### src/rtl/slink_bist_tx.sv
// slink_bist_tx: BIST packet generator for the S-Link application TX interface.
// Generates sop/data_id/word_count/app_data/valid packets whose payload, word
// count sweep and data-ID sweep match the BIST RX checker, with optional
// single-bit error injection.
//
// Payload pattern select encodings (swi_bist_mode_payload):
//   4'd0 = 1010 (0xAA), 4'd1 = 1100 (0xCC), 4'd2 = 1111_0000 (0xF0),
//   4'd3 = COUNT (byte index), anything else = 0xD0.

// Two-flop synchroniser with asynchronous active-high reset.
module slink_demet_reset (
    input  logic clk,
    input  logic reset,
    input  logic sig_in,
    output logic sig_out
);

    logic meta_q;
    logic sync_q;

    // Double-register the asynchronous input into the clk domain.
    always_ff @(posedge clk or posedge reset) begin
        if (reset) begin
            meta_q <= 1'b0;
            sync_q <= 1'b0;
        end else begin
            meta_q <= sig_in;
            sync_q <= meta_q;
        end
    end

    assign sig_out = sync_q;

endmodule

module slink_bist_tx #(
    parameter int APP_DATA_WIDTH = 32,
    parameter int APP_DATA_BYTES = APP_DATA_WIDTH >> 3
) (
    input  logic                      clk,
    input  logic                      reset,
    input  logic                      swi_bist_en,
    input  logic                      swi_bist_reset,
    input  logic                      swi_bist_err_inject,
    input  logic [3:0]                swi_bist_mode_payload,
    input  logic                      swi_bist_mode_wc,
    input  logic [15:0]               swi_bist_wc_min,
    input  logic [15:0]               swi_bist_wc_max,
    input  logic                      swi_bist_mode_di,
    input  logic [7:0]                swi_bist_di_min,
    input  logic [7:0]                swi_bist_di_max,
    output logic                      bist_active,
    output logic [15:0]               bist_pkt_count,
    output logic                      sop,
    output logic [7:0]                data_id,
    output logic [15:0]               word_count,
    output logic [APP_DATA_WIDTH-1:0] app_data,
    output logic                      valid,
    input  logic                      advance
);

    localparam logic [3:0]  BIST_PAYLOAD_1010      = 4'd0;
    localparam logic [3:0]  BIST_PAYLOAD_1100      = 4'd1;
    localparam logic [3:0]  BIST_PAYLOAD_1111_0000 = 4'd2;
    localparam logic [3:0]  BIST_PAYLOAD_COUNT     = 4'd3;
    localparam logic [16:0] BEAT_BYTES             = 17'(APP_DATA_BYTES);

    typedef enum logic [1:0] {
        ST_IDLE,
        ST_SOP,
        ST_PAYLOAD
    } state_t;

    // Synchronised control inputs
    logic en_sync;
    logic rst_sync;
    logic inj_sync;

    slink_demet_reset u_demet_en (
        .clk     (clk),
        .reset   (reset),
        .sig_in  (swi_bist_en),
        .sig_out (en_sync)
    );

    slink_demet_reset u_demet_rst (
        .clk     (clk),
        .reset   (reset),
        .sig_in  (swi_bist_reset),
        .sig_out (rst_sync)
    );

    slink_demet_reset u_demet_inj (
        .clk     (clk),
        .reset   (reset),
        .sig_in  (swi_bist_err_inject),
        .sig_out (inj_sync)
    );

    // State and registered outputs
    state_t                    state_q, state_d;
    logic                      sop_q, sop_d;
    logic                      valid_q, valid_d;
    logic [7:0]                data_id_q, data_id_d;
    logic [15:0]               word_count_q, word_count_d;
    logic [APP_DATA_WIDTH-1:0] app_data_q, app_data_d;
    logic                      active_q, active_d;
    logic [15:0]               pkt_count_q, pkt_count_d;
    logic [15:0]               wc_q, wc_d;
    logic [7:0]                di_q, di_d;
    logic [16:0]               byte_cnt_q, byte_cnt_d;
    logic                      inj_prev_q, inj_prev_d;
    logic                      inj_pend_q, inj_pend_d;
    logic                      inj_beat_q, inj_beat_d;

    // Combinational helpers
    logic                      run_ok;
    logic                      xfer;
    logic                      inj_edge;
    logic                      inj_clr;
    logic                      pend_eff;
    logic                      pkt_done;
    logic                      load_sop;
    logic                      load_pl;
    logic [15:0]               sop_wc;
    logic [7:0]                sop_di;
    logic [16:0]               pl_start;
    logic [16:0]               cnt_nxt;
    logic [15:0]               wc_next;
    logic [7:0]                di_next;
    logic [APP_DATA_WIDTH-1:0] pl_data;

    // Pattern for one beat starting at byte index start; bytes past wc are zero.
    function automatic logic [APP_DATA_WIDTH-1:0] beat_data(
        input logic [16:0] start,
        input logic [15:0] wc,
        input logic [3:0]  mode
    );
        logic [APP_DATA_WIDTH-1:0] d;
        logic [16:0]               k;
        logic [7:0]                b;
        d = '0;
        for (int unsigned j = 0; j < APP_DATA_BYTES; j++) begin
            k = start + 17'(j);
            case (mode)
                BIST_PAYLOAD_1010:      b = 8'hAA;
                BIST_PAYLOAD_1100:      b = 8'hCC;
                BIST_PAYLOAD_1111_0000: b = 8'hF0;
                BIST_PAYLOAD_COUNT:     b = k[7:0];
                default:                b = 8'hD0;
            endcase
            if (k < {1'b0, wc}) begin
                d[j*8 +: 8] = b;
            end
        end
        return d;
    endfunction

    // Next-state, next-beat, sweep tracking and error-injection logic.
    // The pending inject flag is only released when the beat that carried the
    // flipped bit is actually transferred, so stalls cannot lose the error.
    always_comb begin
        state_d      = state_q;
        sop_d        = sop_q;
        valid_d      = valid_q;
        data_id_d    = data_id_q;
        word_count_d = word_count_q;
        app_data_d   = app_data_q;
        pkt_count_d  = pkt_count_q;
        wc_d         = wc_q;
        di_d         = di_q;
        byte_cnt_d   = byte_cnt_q;
        inj_beat_d   = inj_beat_q;
        inj_prev_d   = inj_sync;

        run_ok   = en_sync & ~rst_sync;
        xfer     = valid_q & advance;
        inj_edge = inj_sync & ~inj_prev_q;
        inj_clr  = xfer & (state_q == ST_PAYLOAD) & inj_beat_q;
        pend_eff = inj_pend_q & ~inj_clr;
        pkt_done = 1'b0;
        load_sop = 1'b0;
        load_pl  = 1'b0;
        sop_wc   = wc_q;
        sop_di   = di_q;
        pl_start = byte_cnt_q;
        cnt_nxt  = byte_cnt_q + BEAT_BYTES;
        pl_data  = '0;

        wc_next = wc_q;
        if (swi_bist_mode_wc) begin
            wc_next = (wc_q == swi_bist_wc_max) ? swi_bist_wc_min : wc_q + 16'd1;
        end
        di_next = di_q;
        if (swi_bist_mode_di) begin
            di_next = (di_q == swi_bist_di_max) ? swi_bist_di_min : di_q + 8'd1;
        end

        unique case (state_q)
            ST_IDLE: begin
                if (run_ok) begin
                    wc_d     = swi_bist_wc_min;
                    di_d     = swi_bist_di_min;
                    sop_wc   = swi_bist_wc_min;
                    sop_di   = swi_bist_di_min;
                    load_sop = 1'b1;
                end
            end
            ST_SOP: begin
                if (xfer) begin
                    byte_cnt_d = BEAT_BYTES;
                    if (BEAT_BYTES >= {1'b0, word_count_q}) begin
                        pkt_done = 1'b1;
                    end else begin
                        load_pl  = 1'b1;
                        pl_start = BEAT_BYTES;
                    end
                end
            end
            ST_PAYLOAD: begin
                if (xfer) begin
                    byte_cnt_d = cnt_nxt;
                    if (cnt_nxt >= {1'b0, word_count_q}) begin
                        pkt_done = 1'b1;
                    end else begin
                        load_pl  = 1'b1;
                        pl_start = cnt_nxt;
                    end
                end
            end
            default: begin
                state_d = ST_IDLE;
            end
        endcase

        if (pkt_done) begin
            if (pkt_count_q != 16'hFFFF) begin
                pkt_count_d = pkt_count_q + 16'd1;
            end
            wc_d = wc_next;
            di_d = di_next;
            if (run_ok) begin
                sop_wc   = wc_next;
                sop_di   = di_next;
                load_sop = 1'b1;
            end else begin
                state_d    = ST_IDLE;
                sop_d      = 1'b0;
                valid_d    = 1'b0;
                app_data_d = '0;
                inj_beat_d = 1'b0;
            end
        end

        if (load_sop) begin
            state_d      = ST_SOP;
            sop_d        = 1'b1;
            valid_d      = 1'b1;
            data_id_d    = sop_di;
            word_count_d = sop_wc;
            app_data_d   = beat_data(17'd0, sop_wc, swi_bist_mode_payload);
            inj_beat_d   = 1'b0;
        end

        if (load_pl) begin
            pl_data    = beat_data(pl_start, word_count_q, swi_bist_mode_payload);
            pl_data[0] = pl_data[0] ^ pend_eff;
            state_d    = ST_PAYLOAD;
            sop_d      = 1'b0;
            valid_d    = 1'b1;
            app_data_d = pl_data;
            inj_beat_d = pend_eff;
        end

        inj_pend_d = pend_eff | inj_edge;

        if (rst_sync) begin
            pkt_count_d = '0;
        end

        active_d = (state_d != ST_IDLE);
    end

    // Register state, outputs, trackers and inject bookkeeping.
    always_ff @(posedge clk or posedge reset) begin
        if (reset) begin
            state_q      <= ST_IDLE;
            sop_q        <= 1'b0;
            valid_q      <= 1'b0;
            data_id_q    <= '0;
            word_count_q <= '0;
            app_data_q   <= '0;
            active_q     <= 1'b0;
            pkt_count_q  <= '0;
            wc_q         <= '0;
            di_q         <= '0;
            byte_cnt_q   <= '0;
            inj_prev_q   <= 1'b0;
            inj_pend_q   <= 1'b0;
            inj_beat_q   <= 1'b0;
        end else begin
            state_q      <= state_d;
            sop_q        <= sop_d;
            valid_q      <= valid_d;
            data_id_q    <= data_id_d;
            word_count_q <= word_count_d;
            app_data_q   <= app_data_d;
            active_q     <= active_d;
            pkt_count_q  <= pkt_count_d;
            wc_q         <= wc_d;
            di_q         <= di_d;
            byte_cnt_q   <= byte_cnt_d;
            inj_prev_q   <= inj_prev_d;
            inj_pend_q   <= inj_pend_d;
            inj_beat_q   <= inj_beat_d;
        end
    end

    assign bist_active    = active_q;
    assign bist_pkt_count = pkt_count_q;
    assign sop            = sop_q;
    assign data_id        = data_id_q;
    assign word_count     = word_count_q;
    assign app_data       = app_data_q;
    assign valid          = valid_q;

endmodule

### config.mk
export PLATFORM = ihp-sg13g2
export DESIGN_NAME = slink_bist_tx
export DESIGN_NICKNAME = d
export VERILOG_FILES = /design/src/rtl/slink_bist_tx.sv
export SDC_FILE = /design/constraint.sdc
export NUM_CORES = 1
export LEC_CHECK = 0
export BUFFER_PORTS_ARGS = -buffer_cell sg13g2_buf_4
export CAP_MARGIN = 10
export CORE_ASPECT_RATIO = 0.5
export CORE_MARGIN = 22
export CORE_UTILIZATION = 25
export CTS_BUF_LIST = sg13g2_buf_8
export CTS_CLUSTER_SIZE = 6
export DETAILED_ROUTE_END_ITERATION = 8
export PLACE_DENSITY = 0.53
export SYNTH_ARGS = -nofsm -noshare
export SYNTH_HDL_FRONTEND = slang
export SYNTH_SLANG_ARGS = --single-unit
export TNS_END_PERCENT = 100
### constraint.sdc
create_clock -name clk -period 3.5 [get_ports clk]
set_clock_uncertainty 0.05 [all_clocks]
set_input_delay 1.05 -clock clk [delete_from_list [all_inputs] [get_ports clk]]
set_output_delay 1.05 -clock clk [all_outputs]
set_load 0.02 [all_outputs]
# Word level (Yosys, flattened, before mapping)
# Index checks and enable logic that the tools add are counted.
[totals]
output_inout_bits = 75
romBits = 0
elab_cells = 142
in_bits = 60
register_bits = 127
ram_bits = 0
mem_count = 0
latch_bits = 0
[op_classes]
n_mul = 0
shifts = 0
muxes = 72
eq_ne = 11
n_div = 0
add_sub_neg = 7
n_reduce_logical = 11
n_lt_le_gt_ge = 10
bitwise = 11
[op_table]
columns = ["operator", "n"]
rows = [
  ["8-bit one-hot mux with 4 select lines", 8],
  ["16-bit two-way mux", 10],
  ["32-bit two-way mux", 4],
  ["8-bit two-way mux", 16],
  ["17-bit two-way mux", 6],
  ["17-bit by 16-bit less-than comparator with 1-bit output", 4],
  ["17-bit one-hot mux with 2 select lines", 2],
  ["17-bit by 2-bit adder with 17-bit output, second input constant", 2],
  ["16-bit by 1-bit adder with 16-bit output, second input constant", 2],
  ["1-bit by 16-bit less-than comparator with 1-bit output, first input constant", 2],
  ["2-bit by 16-bit less-than comparator with 1-bit output, first input constant", 2],
  ["1-bit two-way mux", 19],
  ["17-bit by 1-bit adder with 17-bit output, second input constant", 1],
  ["17-bit by 3-bit adder with 17-bit output, second input constant", 1],
  ["17-bit by 16-bit >= comparator with 1-bit output", 1],
  ["16-bit == test", 1],
  ["3-bit by 16-bit >= comparator with 1-bit output, first input constant", 1],
  ["16-bit inequality test, second input constant", 1],
  ["2-bit two-way mux", 5],
  ["8-bit by 1-bit adder with 8-bit output, second input constant", 1],
  ["4-bit by 2-bit == test with 1-bit output, second input constant", 2],
  ["8-bit == test", 1],
  ["2-bit nonzero test", 4],
  ["1-bit bitwise AND", 6],
  ["other kinds (15)", 20],
]

# Logic depth before layout (Yosys ltp)
# Gate-level depths: netlist (run 1).
[depth]
ltp_word = 10
mapped_depth = 20
ltp_nobuf = 13

# By module
# Synthesis (run 1) repeated with hierarchy kept, for this count alone.
[unflattened]
cells_unflattened = 1122
hier_area_um2 = 15714.1
[modules_own_cells]
columns = ["mod", "area_per_inst_um2", "seq_area_each_um2", "instances", "cells_each"]
rows = [
  ["slink_bist_tx", 15398.4, 5731.7, 1, 1113],
  ["slink_demet_reset", 105.2, 98.0, 3, 3],
]

# Least setup slack after synthesis (run 1)
# Ideal clock, no wire load.
[synth_path]
path_kind = "in2reg"
from = "input swi_bist_wc_max[4]"
to = "register app_data_q[11] (netlist: app_data[11])"
setup_slack_ns = 0.210
setup_ns = 0.119
required_time_ns = 3.331
stages = 17
arrival_time_ns = 3.120
n_path_buf = 4
cell_sequence = "xor2_1 > nor4_1 > nand4_1 > buf_2 > buf_1 > mux2_1 > a22oi_1 > nor4_1 > nand4_1 > nand3b_1 > a221oi_1 > buf_4 > and2_1 > buf_4 > nor2b_1 > a21o_1 > a21o_1"
[synth_between]
elab_chain_len = 9
[synth_lines]
columns = ["item", "line", "rtl"]
rows = [
  ["start, declared", "48", "input logic [15:0] swi_bist_wc_max,"],
  ["16-bit == test", "192", "wc_next = (wc_q == swi_bist_wc_max) ? swi_bist_wc_min : wc_q + 16'd1;"],
  ["16-bit two-way mux", "192", ""],
  ["16-bit two-way mux", "191", "if (swi_bist_mode_wc) begin"],
  ["16-bit two-way mux", "242", "if (run_ok) begin"],
  ["16-bit two-way mux", "236", "if (pkt_done) begin"],
  ["1-bit by 16-bit less-than comparator with 1-bit output", "152", "if (k < {1'b0, wc}) begin"],
  ["8-bit two-way mux", "152", ""],
  ["32-bit two-way mux", "255", "if (load_sop) begin"],
  ["32-bit two-way mux", "265", "if (load_pl) begin"],
  ["end signal, assigned", "307", "app_data_q <= app_data_d;"],
  ["end, declared", "106", "logic [APP_DATA_WIDTH-1:0] app_data_q, app_data_d;"],
]
# No other way between the ends.
# A chain may end at the register's enable or synchronous reset.

# Worst setup path after layout (run 1)
[layout_path]
from = "input swi_bist_wc_max[5]"
to = "register app_data_q[11] (netlist: app_data[11])"
# Same word-level chain as after synthesis.

==> flow_summary.ini, run 1 <==
[run_status]
status = finished with violations
violations = max-fanout violations

[logic_synthesis]
synthMuxAreaShare = 0.0473
synth-simple-area-share = 0.252
synth-seq-cells = 123
syn_inst = 1226
synth_compound_area_frac = 0.203
syn_nets = 1286
synth_area_sq_um = 16900
synth_comb_area_leader = simple AND/OR/NAND/NOR gates
synthXorXnorAreaFrac = 0.0413
synth_flop_cell = dfrbpq_1
ys.warnings.count = 1
synth.distinct_cells = 38
syn_area_per_cell_sq_um = 13.8
seq_area_frac_synth = 0.357

[route]
firstDrtPassIters = 5
drtIter0Drc = 503
drc_errors = 0
drt_wl_total_mm = 45.3
ant_nets = 0
wl_per_cell_microns = 31.2
via_count = 9536
viasPerCell = 6.57

[cells_and_area]
fin_area_sq_um = 20000
layout_common_cells = o21ai_1, buf_1, buf_4, dfrbpq_1, nand2_1
drive_above_1_share = 0.148
area_delta_synth_final_pct = 18.5
layout_commonest_cell = o21ai_1
stdcell_count = 1452
nets = 1509
diodes = 0

[timing]
drv_slew = 0
worst_pin_slew_ns = 0.564
max_freq_mhz = 308
drv_fanout = 1
finalHoldViolCount = 0
setup_viol = 0
timing.final.ws_setup_ns = 0.252
grt_setup_unrepaired = false
slew-limit-headroom = 0.775
fin_crit_ns = 3.25
finalCritPeriodShare = 0.928
worst_hold_slack_ns = 0.141

[die]
core_area_sq_um = 66600
ios = 135
die_area_sq_um = 93700
fp.dieH_microns = 228
tap_cells = 0
num_rows = 48
initial_core_util = 0.253
die_x_microns = 411

[hold_path]
min-delay-start = u_demet_en.meta_q
holdCritPathClass = flop to flop
hold_end = u_demet_en.sig_out
whs_path_depth = 0

[place]
dp_hpwl_mm = 36.3
postPlaceCellArea_sq_um = 18700
numPlacedInstances = 1391
gp_congestion = 0.463
io_buffer_count = 133
dpl_worst_slack_ns = -0.0334

[setup_path]
worstSetupEndpointType = flop
worstPathRequired_ns = 3.64
cp.arrival_ns = 3.39
crit_fanout = 8
reg2reg_depth = 19
crit_type = primary input to flop
crit_path_start_kind = primary input
reg2reg_slack_ns = 0.25
r2r_end = app_data[23]
r2r_start = byte_cnt_q[2]

[cts]
root_buffer = buf_8
htree_levels = 5
cts.path.max_buffers = 3
cts_buffers = 49
clock_latency_ns = 0.31
clkSinkCount = 123
cts_tree = built
cts.clk_slew.worst_paths_ns = 0.03

[power]
ir_worst_vdd_uv = 7620
p_per_area_nw_per_um2 = 345
p_total_w = 0.00691
p_leak_nw = 3010

[global_route]
grt_pass1_vias = 9476
grt_first_pass_wirelength_mm = 67.9
gr-total-overflow = 0
track_usage = 0.0610
antenna_found_initial = 0
grt_max_degree = 17

[run]
cap_viol_max_count = 0
[flip-flops by register name, indices dropped and copies added (netlist names), 2 cells and up]
register        count
di_q                8
data_id             8
state_q             2
bist_pkt_count     16
app_data           31
byte_cnt_q         15
word_count         16
wc_q               16
[metrics by stage]
| stage | utilization | TNS [ns] |
|---|---|---|
| 2_1_floorplan | - | 0 |
| 3_3_place_gp | 0.281 | 0 |
| 3_5_place_dp | 0.281 | -0.0475 |
| 4_1_cts | 0.299 | 0 |
| 5_1_grt | 0.300 | 0 |
| 6_report | 0.300 | 0 |
[synth_stat cells, types with 14 or more instances]
master    instances  area, sq um
o21ai_1         156         1420
dfrbpq_1        123         6030
nand2_1         116          842
nor2_1           93          675
inv_1            85          463
buf_1            80          581
a21oi_1          75          680
a22oi_1          49          532
mux2_1           44          798
and2_1           34          308
nand3_1          33          299
nor4_1           31          337
nor3_1           30          272
a21o_1           28          356
a221oi_1         28          406
xor2_1           28          406
nand4_1          27          294
nand2b_1         26          236
xnor2_1          20          290
nor2b_1          16          145
buf_2            14          127
[cells by family after synthesis]
family	Yosys count
compound gates	338
buf+inv	203
simple gates	469
other cells	1
flops	123
xor+xnor	48
mux	44
[layout make-up]
type	instances	area [sq um]
tie cells	1	7.26
clock buffers	49	1160
inverters	85	463
fillers	4525	46600
clock inverters	5	27.2
repair buffers	290	3140
flip-flops and latches	123	6030
multi-input cells	899	9190
[worst max-delay path by stage]
stage                               to          startpoint  depth (start not counted)  slack (ns)
final                     app_data[11]  swi_bist_wc_max[5]                         18        0.25
after global routing      app_data[19]       byte_cnt_q[2]                         19        0.01
after CTS                 app_data[22]       byte_cnt_q[2]                         14        0.10
after detailed placement  app_data[22]  swi_bist_wc_max[5]                         17       -0.03
after global placement    app_data[11]  swi_bist_wc_max[5]                         18      0.0006
after floorplan            app_data[0]               reset                          1        0.09
[power by group]
group / switching [W] / total (W) / internal [W]
clock network: 0.000519 / 0.00155 / 0.00103
registers: 0.000387 / 0.00294 / 0.00255
logic: 0.00137 / 0.00242 / 0.00105
[critical path, stage by stage]
cell and delay (ns):
buf_4 0.06, xor2_1 0.09, nor4_1 0.23, nand4_1 0.15
buf_4 0.13, buf_2 0.12, mux2_1 0.15, a22oi_1 0.08
nor4_1 0.19, nand4_1 0.14, nand3b_1 0.13, a221oi_1 0.16
buf_2 0.14, and2_1 0.19, buf_8 0.13, nor2b_1 0.03
a21o_1 0.10, a21o_1 0.10
[routing by layer]
layer	share of wire	vias up	global-route usage	wire length, microns
Metal3	0.40	237	0.0883	18100
Metal4	0.032	2	0.0000915	1440
Metal5	0.00035	-	0	16
Metal2	0.57	4464	0.165	25700
Metal1	-	4833	-	-
[what timing repair did]
action                     4_1_cts  5_1_grt
setup buffers                    0        7
gates resized for setup          0        5
hold buffers                     0        0
setup endpoints to repair        0       32
Power figures use the tool's default switching activity.
==> run 2, diff against run 1 <==
PLACE_DENSITY = 0.52   (was 0.53)
clock period = 3.8 ns   (was 3.5 ns; I/O delays follow)
==> run 2 against run 1 <==
The flow still finishes with violations (max-fanout violations). Critical path depth unchanged. Hold slack better by 0.0037 ns. First-iteration DRC count up 13%. Global-route usage up 0.12 points.
==> flow_summary.ini, run 2 (synthesis results as in run 1) <==
[cells_and_area]
nets = 1497
layout_common_cells = o21ai_1, buf_1, buf_4, dfrbpq_1, nand2_1
filler_cell_count = 4553
final_util = 0.298
largest_reg_flops = 31
fin_area_sq_um = 19800
area_delta_synth_final_pct = 17.6
diodes = 0
drive_above_1_share = 0.144
layout_commonest_cell = o21ai_1

[setup_path]
worstSetupEndpointType = flop
crit_top_cell = buf_1
worstPathRequired_ns = 3.93
r2r_start = byte_cnt_q[2]
critical-path-top-delay-family = simple AND/OR/NAND/NOR gates
r2r_end = app_data[9]
reg2reg_slack_ns = 0.43
endpoint = app_data[17]
critical_path.cell_chain = buf_4, xor2_1, nor4_1, nand4_1, buf_4, buf_1, mux2_1, a22oi_1, nor4_1, nand4_1, nand3b_1, a221oi_1, buf_1, and2_1, buf_1, o21ai_1, nand2_1, nand3b_1
critPathLaunch = swi_bist_wc_max[4]
crit_buf_inv = 5
slowest_stage = nor4_1
crit_type = primary input to flop
crit_path_max_incr_delay_ns = 0.23
crit_path_start_kind = primary input
reg2reg_depth = 19
crit_fanout = 7
cp.arrival_ns = 3.59
path_depth = 18

[route]
wl_per_cell_microns = 31.5
firstDrtPassIters = 5
drtIter0Drc = 568
ant_nets = 0
drc_errors = 0
metal3_wirelength_mm = 18.4
viasPerCell = 6.58
metal4_length_mm = 1.39
wl_metal2_mm = 25.5
via_count = 9474
drt_wl_total_mm = 45.3

[timing]
grt_setup_unrepaired = false
tns_ns = 0
drv_slew = 0
finalCritPeriodShare = 0.910
max_freq_mhz = 289
worst_hold_slack_ns = 0.144
fin_crit_ns = 3.46
finalHoldViolCount = 0
setup_viol = 0
drv_fanout = 1
slew-limit-headroom = 0.784
worst_pin_slew_ns = 0.541

[die]
ios = 135
core_area_sq_um = 66600
tap_cells = 0
die_x_microns = 411
fp.dieH_microns = 228
num_rows = 48
die_area_sq_um = 93700
initial_core_util = 0.253

[run_status]
status = finished with violations
violations = max-fanout violations

[global_route]
gr-total-overflow = 0
antenna_found_initial = 0
grt_pass1_vias = 9551
grt_first_pass_wirelength_mm = 68.6
grt_max_degree = 17
track_usage = 0.0622

[cts]
cts_resized = 0
cts_buffers = 49
cts.clk_slew.worst_paths_ns = 0.02
cts_tree = built
cts_setup_buffers = 0
htree_levels = 5
root_buffer = buf_8
cts_hold_buf = 0
cts.path.max_buffers = 3
clkSinkCount = 123
clock_latency_ns = 0.31

[place]
postPlaceCellArea_sq_um = 18700
io_buffer_count = 133
dp_hpwl_mm = 36.5
gp_congestion = 0.456

[hold_path]
min-delay-start = u_demet_rst.meta_q
holdCritPathClass = flop to flop

[run]
cap_viol_max_count = 0

[power]
ir_worst_vdd_uv = 8520
p_leak_nw = 3010
p_total_w = 0.00632
p_per_area_nw_per_um2 = 319
[run 2: layout make-up]
class / count / area, sq um / area share
Multi-Input combinational cell: 899 / 9170 / 0.462
Inverter: 85 / 463 / 0.0233
Clock inverter: 5 / 27.2 / 0.00137
Sequential cell: 123 / 6030 / 0.304
Clock buffer: 49 / 1160 / 0.0582
Timing Repair Buffer: 278 / 3000 / 0.151
Tie cell: 1 / 7.26 / 0.000366
[run 2: power by group]
part	internal [W]	switching (W)
clock	0.000945	0.000472
combinational	0.000947	0.00125
sequential	0.00235	0.000351
[run 2: worst min-delay path by stage]
stage | slack (ns) | endpoint | depth (start not counted)
after floorplan | 0.13 | u_demet_en.sig_out | 0
after global placement | 0.13 | u_demet_rst.sig_out | 0
after detailed placement | 0.14 | u_demet_rst.sig_out | 0
after CTS | 0.15 | u_demet_en.sig_out | 0
after global routing | 0.15 | u_demet_en.sig_out | 0
final | 0.14 | u_demet_rst.sig_out | 0
[run 2: stage by stage]
stage | instances | setup slack, ns
after global placement | 1386 | 0.0610
after detailed placement | 1386 | 0.00663
after floorplan | 1226 | 0.297
final | 1440 | 0.343
after global routing | 1440 | 0.125
after CTS | 1440 | 0.338
[run 2: layer usage]
metal,up-vias,global-route usage,share of wire
Metal5,-,0,0.00079
Metal4,6,0.000320,0.031
Metal3,244,0.0939,0.41
Metal2,4421,0.162,0.56
Metal1,4803,-,-
==> run 3, diff against run 2 <==
ABC_AREA = 1   (was not set)
CTS_BUF_LIST = not set   (was sg13g2_buf_8)
==> run 3 against run 2 <==
The flow still finishes with violations (max-fanout violations). First-iteration DRC count shrank 30%. Cell area decreased by 1.9%. Power is 15% higher. Final cell count decreased by 0.35%. Routed wire length fell by 12%. Area after synthesis down 10%. Core utilization is 3.1 points higher. Clock power up 75%. Count of clock-buffer cells in the layout did not move. Largest power group unchanged. Highest routed layer is now Metal4.
==> flow_summary.ini, run 3 <==
[run_status]
status = finished with violations
violations = max-fanout violations

[cells_and_area]
fin_area_sq_um = 19500
layout_commonest_cell = nand2_1
drive_above_1_share = 0.153
nets = 1492
area_delta_synth_final_pct = 28.6
layout_common_cells = nand2_1, o21ai_1, buf_4, inv_1, dfrbpq_1
largest_reg_flops = 31
stdcell_count = 1435
diodes = 0

[setup_path]
endpoint = app_data[3]
reg2reg_depth = 26
worstPathRequired_ns = 3.91
cp.arrival_ns = 3.52
crit_path_max_incr_delay_ns = 0.22
crit_fanout = 8
r2r_end = app_data[3]
crit_path_start_kind = flop
r2r_start = byte_cnt_q[3]
slowest_stage = dfrbpq_1
crit_buf_inv = 3
crit_top_cell = nor2_2
critical-path-top-delay-family = simple AND/OR/NAND/NOR gates
worstSetupEndpointType = flop
crit_type = flop to flop
path_depth = 26
reg2reg_slack_ns = 0.39
critPathLaunch = byte_cnt_q[3]

[timing]
max_freq_mhz = 293
finalCritPeriodShare = 0.898
tns_ns = 0
drv_fanout = 1
worst_pin_slew_ns = 0.675
timing.final.ws_setup_ns = 0.389
fin_crit_ns = 3.41
grt_setup_unrepaired = false
finalHoldViolCount = 0
drv_slew = 0
setup_viol = 0
slew-limit-headroom = 0.731

[logic_synthesis]
synth.top_cells.by_area = dfrbpq_1, nand2_1, o21ai_1, nand3_1, nor2_1
synth_flop_cell = dfrbpq_1
synth-seq-cells = 123
synth.distinct_cells = 33
yosys.cell_count.top_type = nand2_1
synth_area_sq_um = 15100
syn_nets = 1273
ys.warnings.count = 1
synth_area_leader_cell = dfrbpq_1
synth.top_cell.area_share = 0.398
syn_inst = 1213
yosys-top-cells-count = nand2_1, o21ai_1, inv_1
syn_area_per_cell_sq_um = 12.5
seq_area_frac_synth = 0.398

[cts]
cts.path.max_buffers = 3
clkSinkCount = 123
cts_hold_buf = 0
cts_resized = 0
cts.clk_slew.worst_paths_ns = 0.02
cts_buffers = 49
cts_tree = built
root_buffer = buf_16
htree_levels = 5
cts_setup_buffers = 0
clock_latency_ns = 0.29

[die]
ios = 135
core_area_sq_um = 59100
die_x_microns = 392
die_area_sq_um = 85400
tap_cells = 0
fp.dieH_microns = 218
num_rows = 45
initial_core_util = 0.256

[hold_path]
holdCritPathClass = flop to flop

[power]
ir_worst_vdd_uv = 5370
p_leak_nw = 2590
p_per_area_nw_per_um2 = 373

[route]
via_count = 8495
drtIter0Drc = 396
viasPerCell = 5.92
drt_wl_total_mm = 39.9
wl_per_cell_microns = 27.8
drc_errors = 0
ant_nets = 0
firstDrtPassIters = 4

[place]
io_buffer_count = 133
gp_congestion = 0.474
dp_hpwl_mm = 32.3
postPlaceCellArea_sq_um = 17200
numPlacedInstances = 1381
dpl_worst_slack_ns = 0.274

[global_route]
grt_max_degree = 17
antenna_found_initial = 0
gr-total-overflow = 0
grt_first_pass_wirelength_mm = 60.8
grt_pass1_vias = 8700
track_usage = 0.0607

[run]
cap_viol_max_count = 0
[run 3: cell types whose count changed after synthesis, moves of 26 or more]
cell	change
a221oi_1	-27
a22oi_1	-35
and2_1	-33
buf_1	-30
inv_1	+40
mux2_1	-36
nand2_1	+204
nand3_1	+58
nor4_1	-26
[run 3: worst min-delay path by stage]
stage                                      to  cells past startpoint  slack (ns)               start
final                     u_demet_rst.sig_out                      0        0.14  u_demet_rst.meta_q
after global routing      u_demet_rst.sig_out                      0        0.15  u_demet_rst.meta_q
after CTS                 u_demet_rst.sig_out                      0        0.15  u_demet_rst.meta_q
after detailed placement  u_demet_rst.sig_out                      0        0.13  u_demet_rst.meta_q
after global placement    u_demet_inj.sig_out                      0        0.13  u_demet_inj.meta_q
after floorplan            u_demet_en.sig_out                      0        0.13   u_demet_en.meta_q
[run 3: cell families (layout without fill, tap and decap cells)]
kind of cell | count (synthesis) | count (layout) | synth area share
simple gates | 624 | 624 | 0.332
other cells | 1 | 1 | 0.000480
buf+inv | 192 | 414 | 0.0852
compound gates | 233 | 233 | 0.144
flops | 123 | 123 | 0.398
xor+xnor | 32 | 32 | 0.0307
mux | 8 | 8 | 0.00959
[run 3: routing by layer]
metal,up-vias,wire [microns],track usage
Metal1,4491,-,-
Metal2,3881,23200,0.158
Metal3,123,15900,0.0914
Metal4,0,807,0.000595
Metal5,-,0,0
[run 3: through the flow]
stage	hold slack [ns]	utilization	total power, W
2_1_floorplan	0.134	-	0.00393
3_3_place_gp	0.135	0.291	0.00481
3_5_place_dp	0.134	0.291	0.00479
4_1_cts	0.145	0.329	0.00730
5_1_grt	0.151	0.329	0.00763
6_report	0.142	0.329	0.00726
[run 3: worst reg2reg max path, delay by kind of cell (launching register included)]
kind                      cells  stage delay (ns)
AOI/OAI and AO/OA             4             0.44
xor gates and xnor gates      1             0.18
buffers and inverters         3             0.44
and+or+nand+nor              18             1.97
DFF                           1             0.22
[run 3: final cells by class]
type                    instances  area (sq um)
repair buffers                232          2650
clock inverters                 5          27.2
flip-flops and latches        123          6030
multi-input cells             897          7810
tie cells                       1          7.26
inverters                     128           720
clock buffers                  49          2220
fillers                      3993         39600
[run 3: report_power, final]
part | switching, W | internal (W)
Clock | 0.000619 | 0.00187
Combinational | 0.00124 | 0.000854
Sequential | 0.000309 | 0.00237
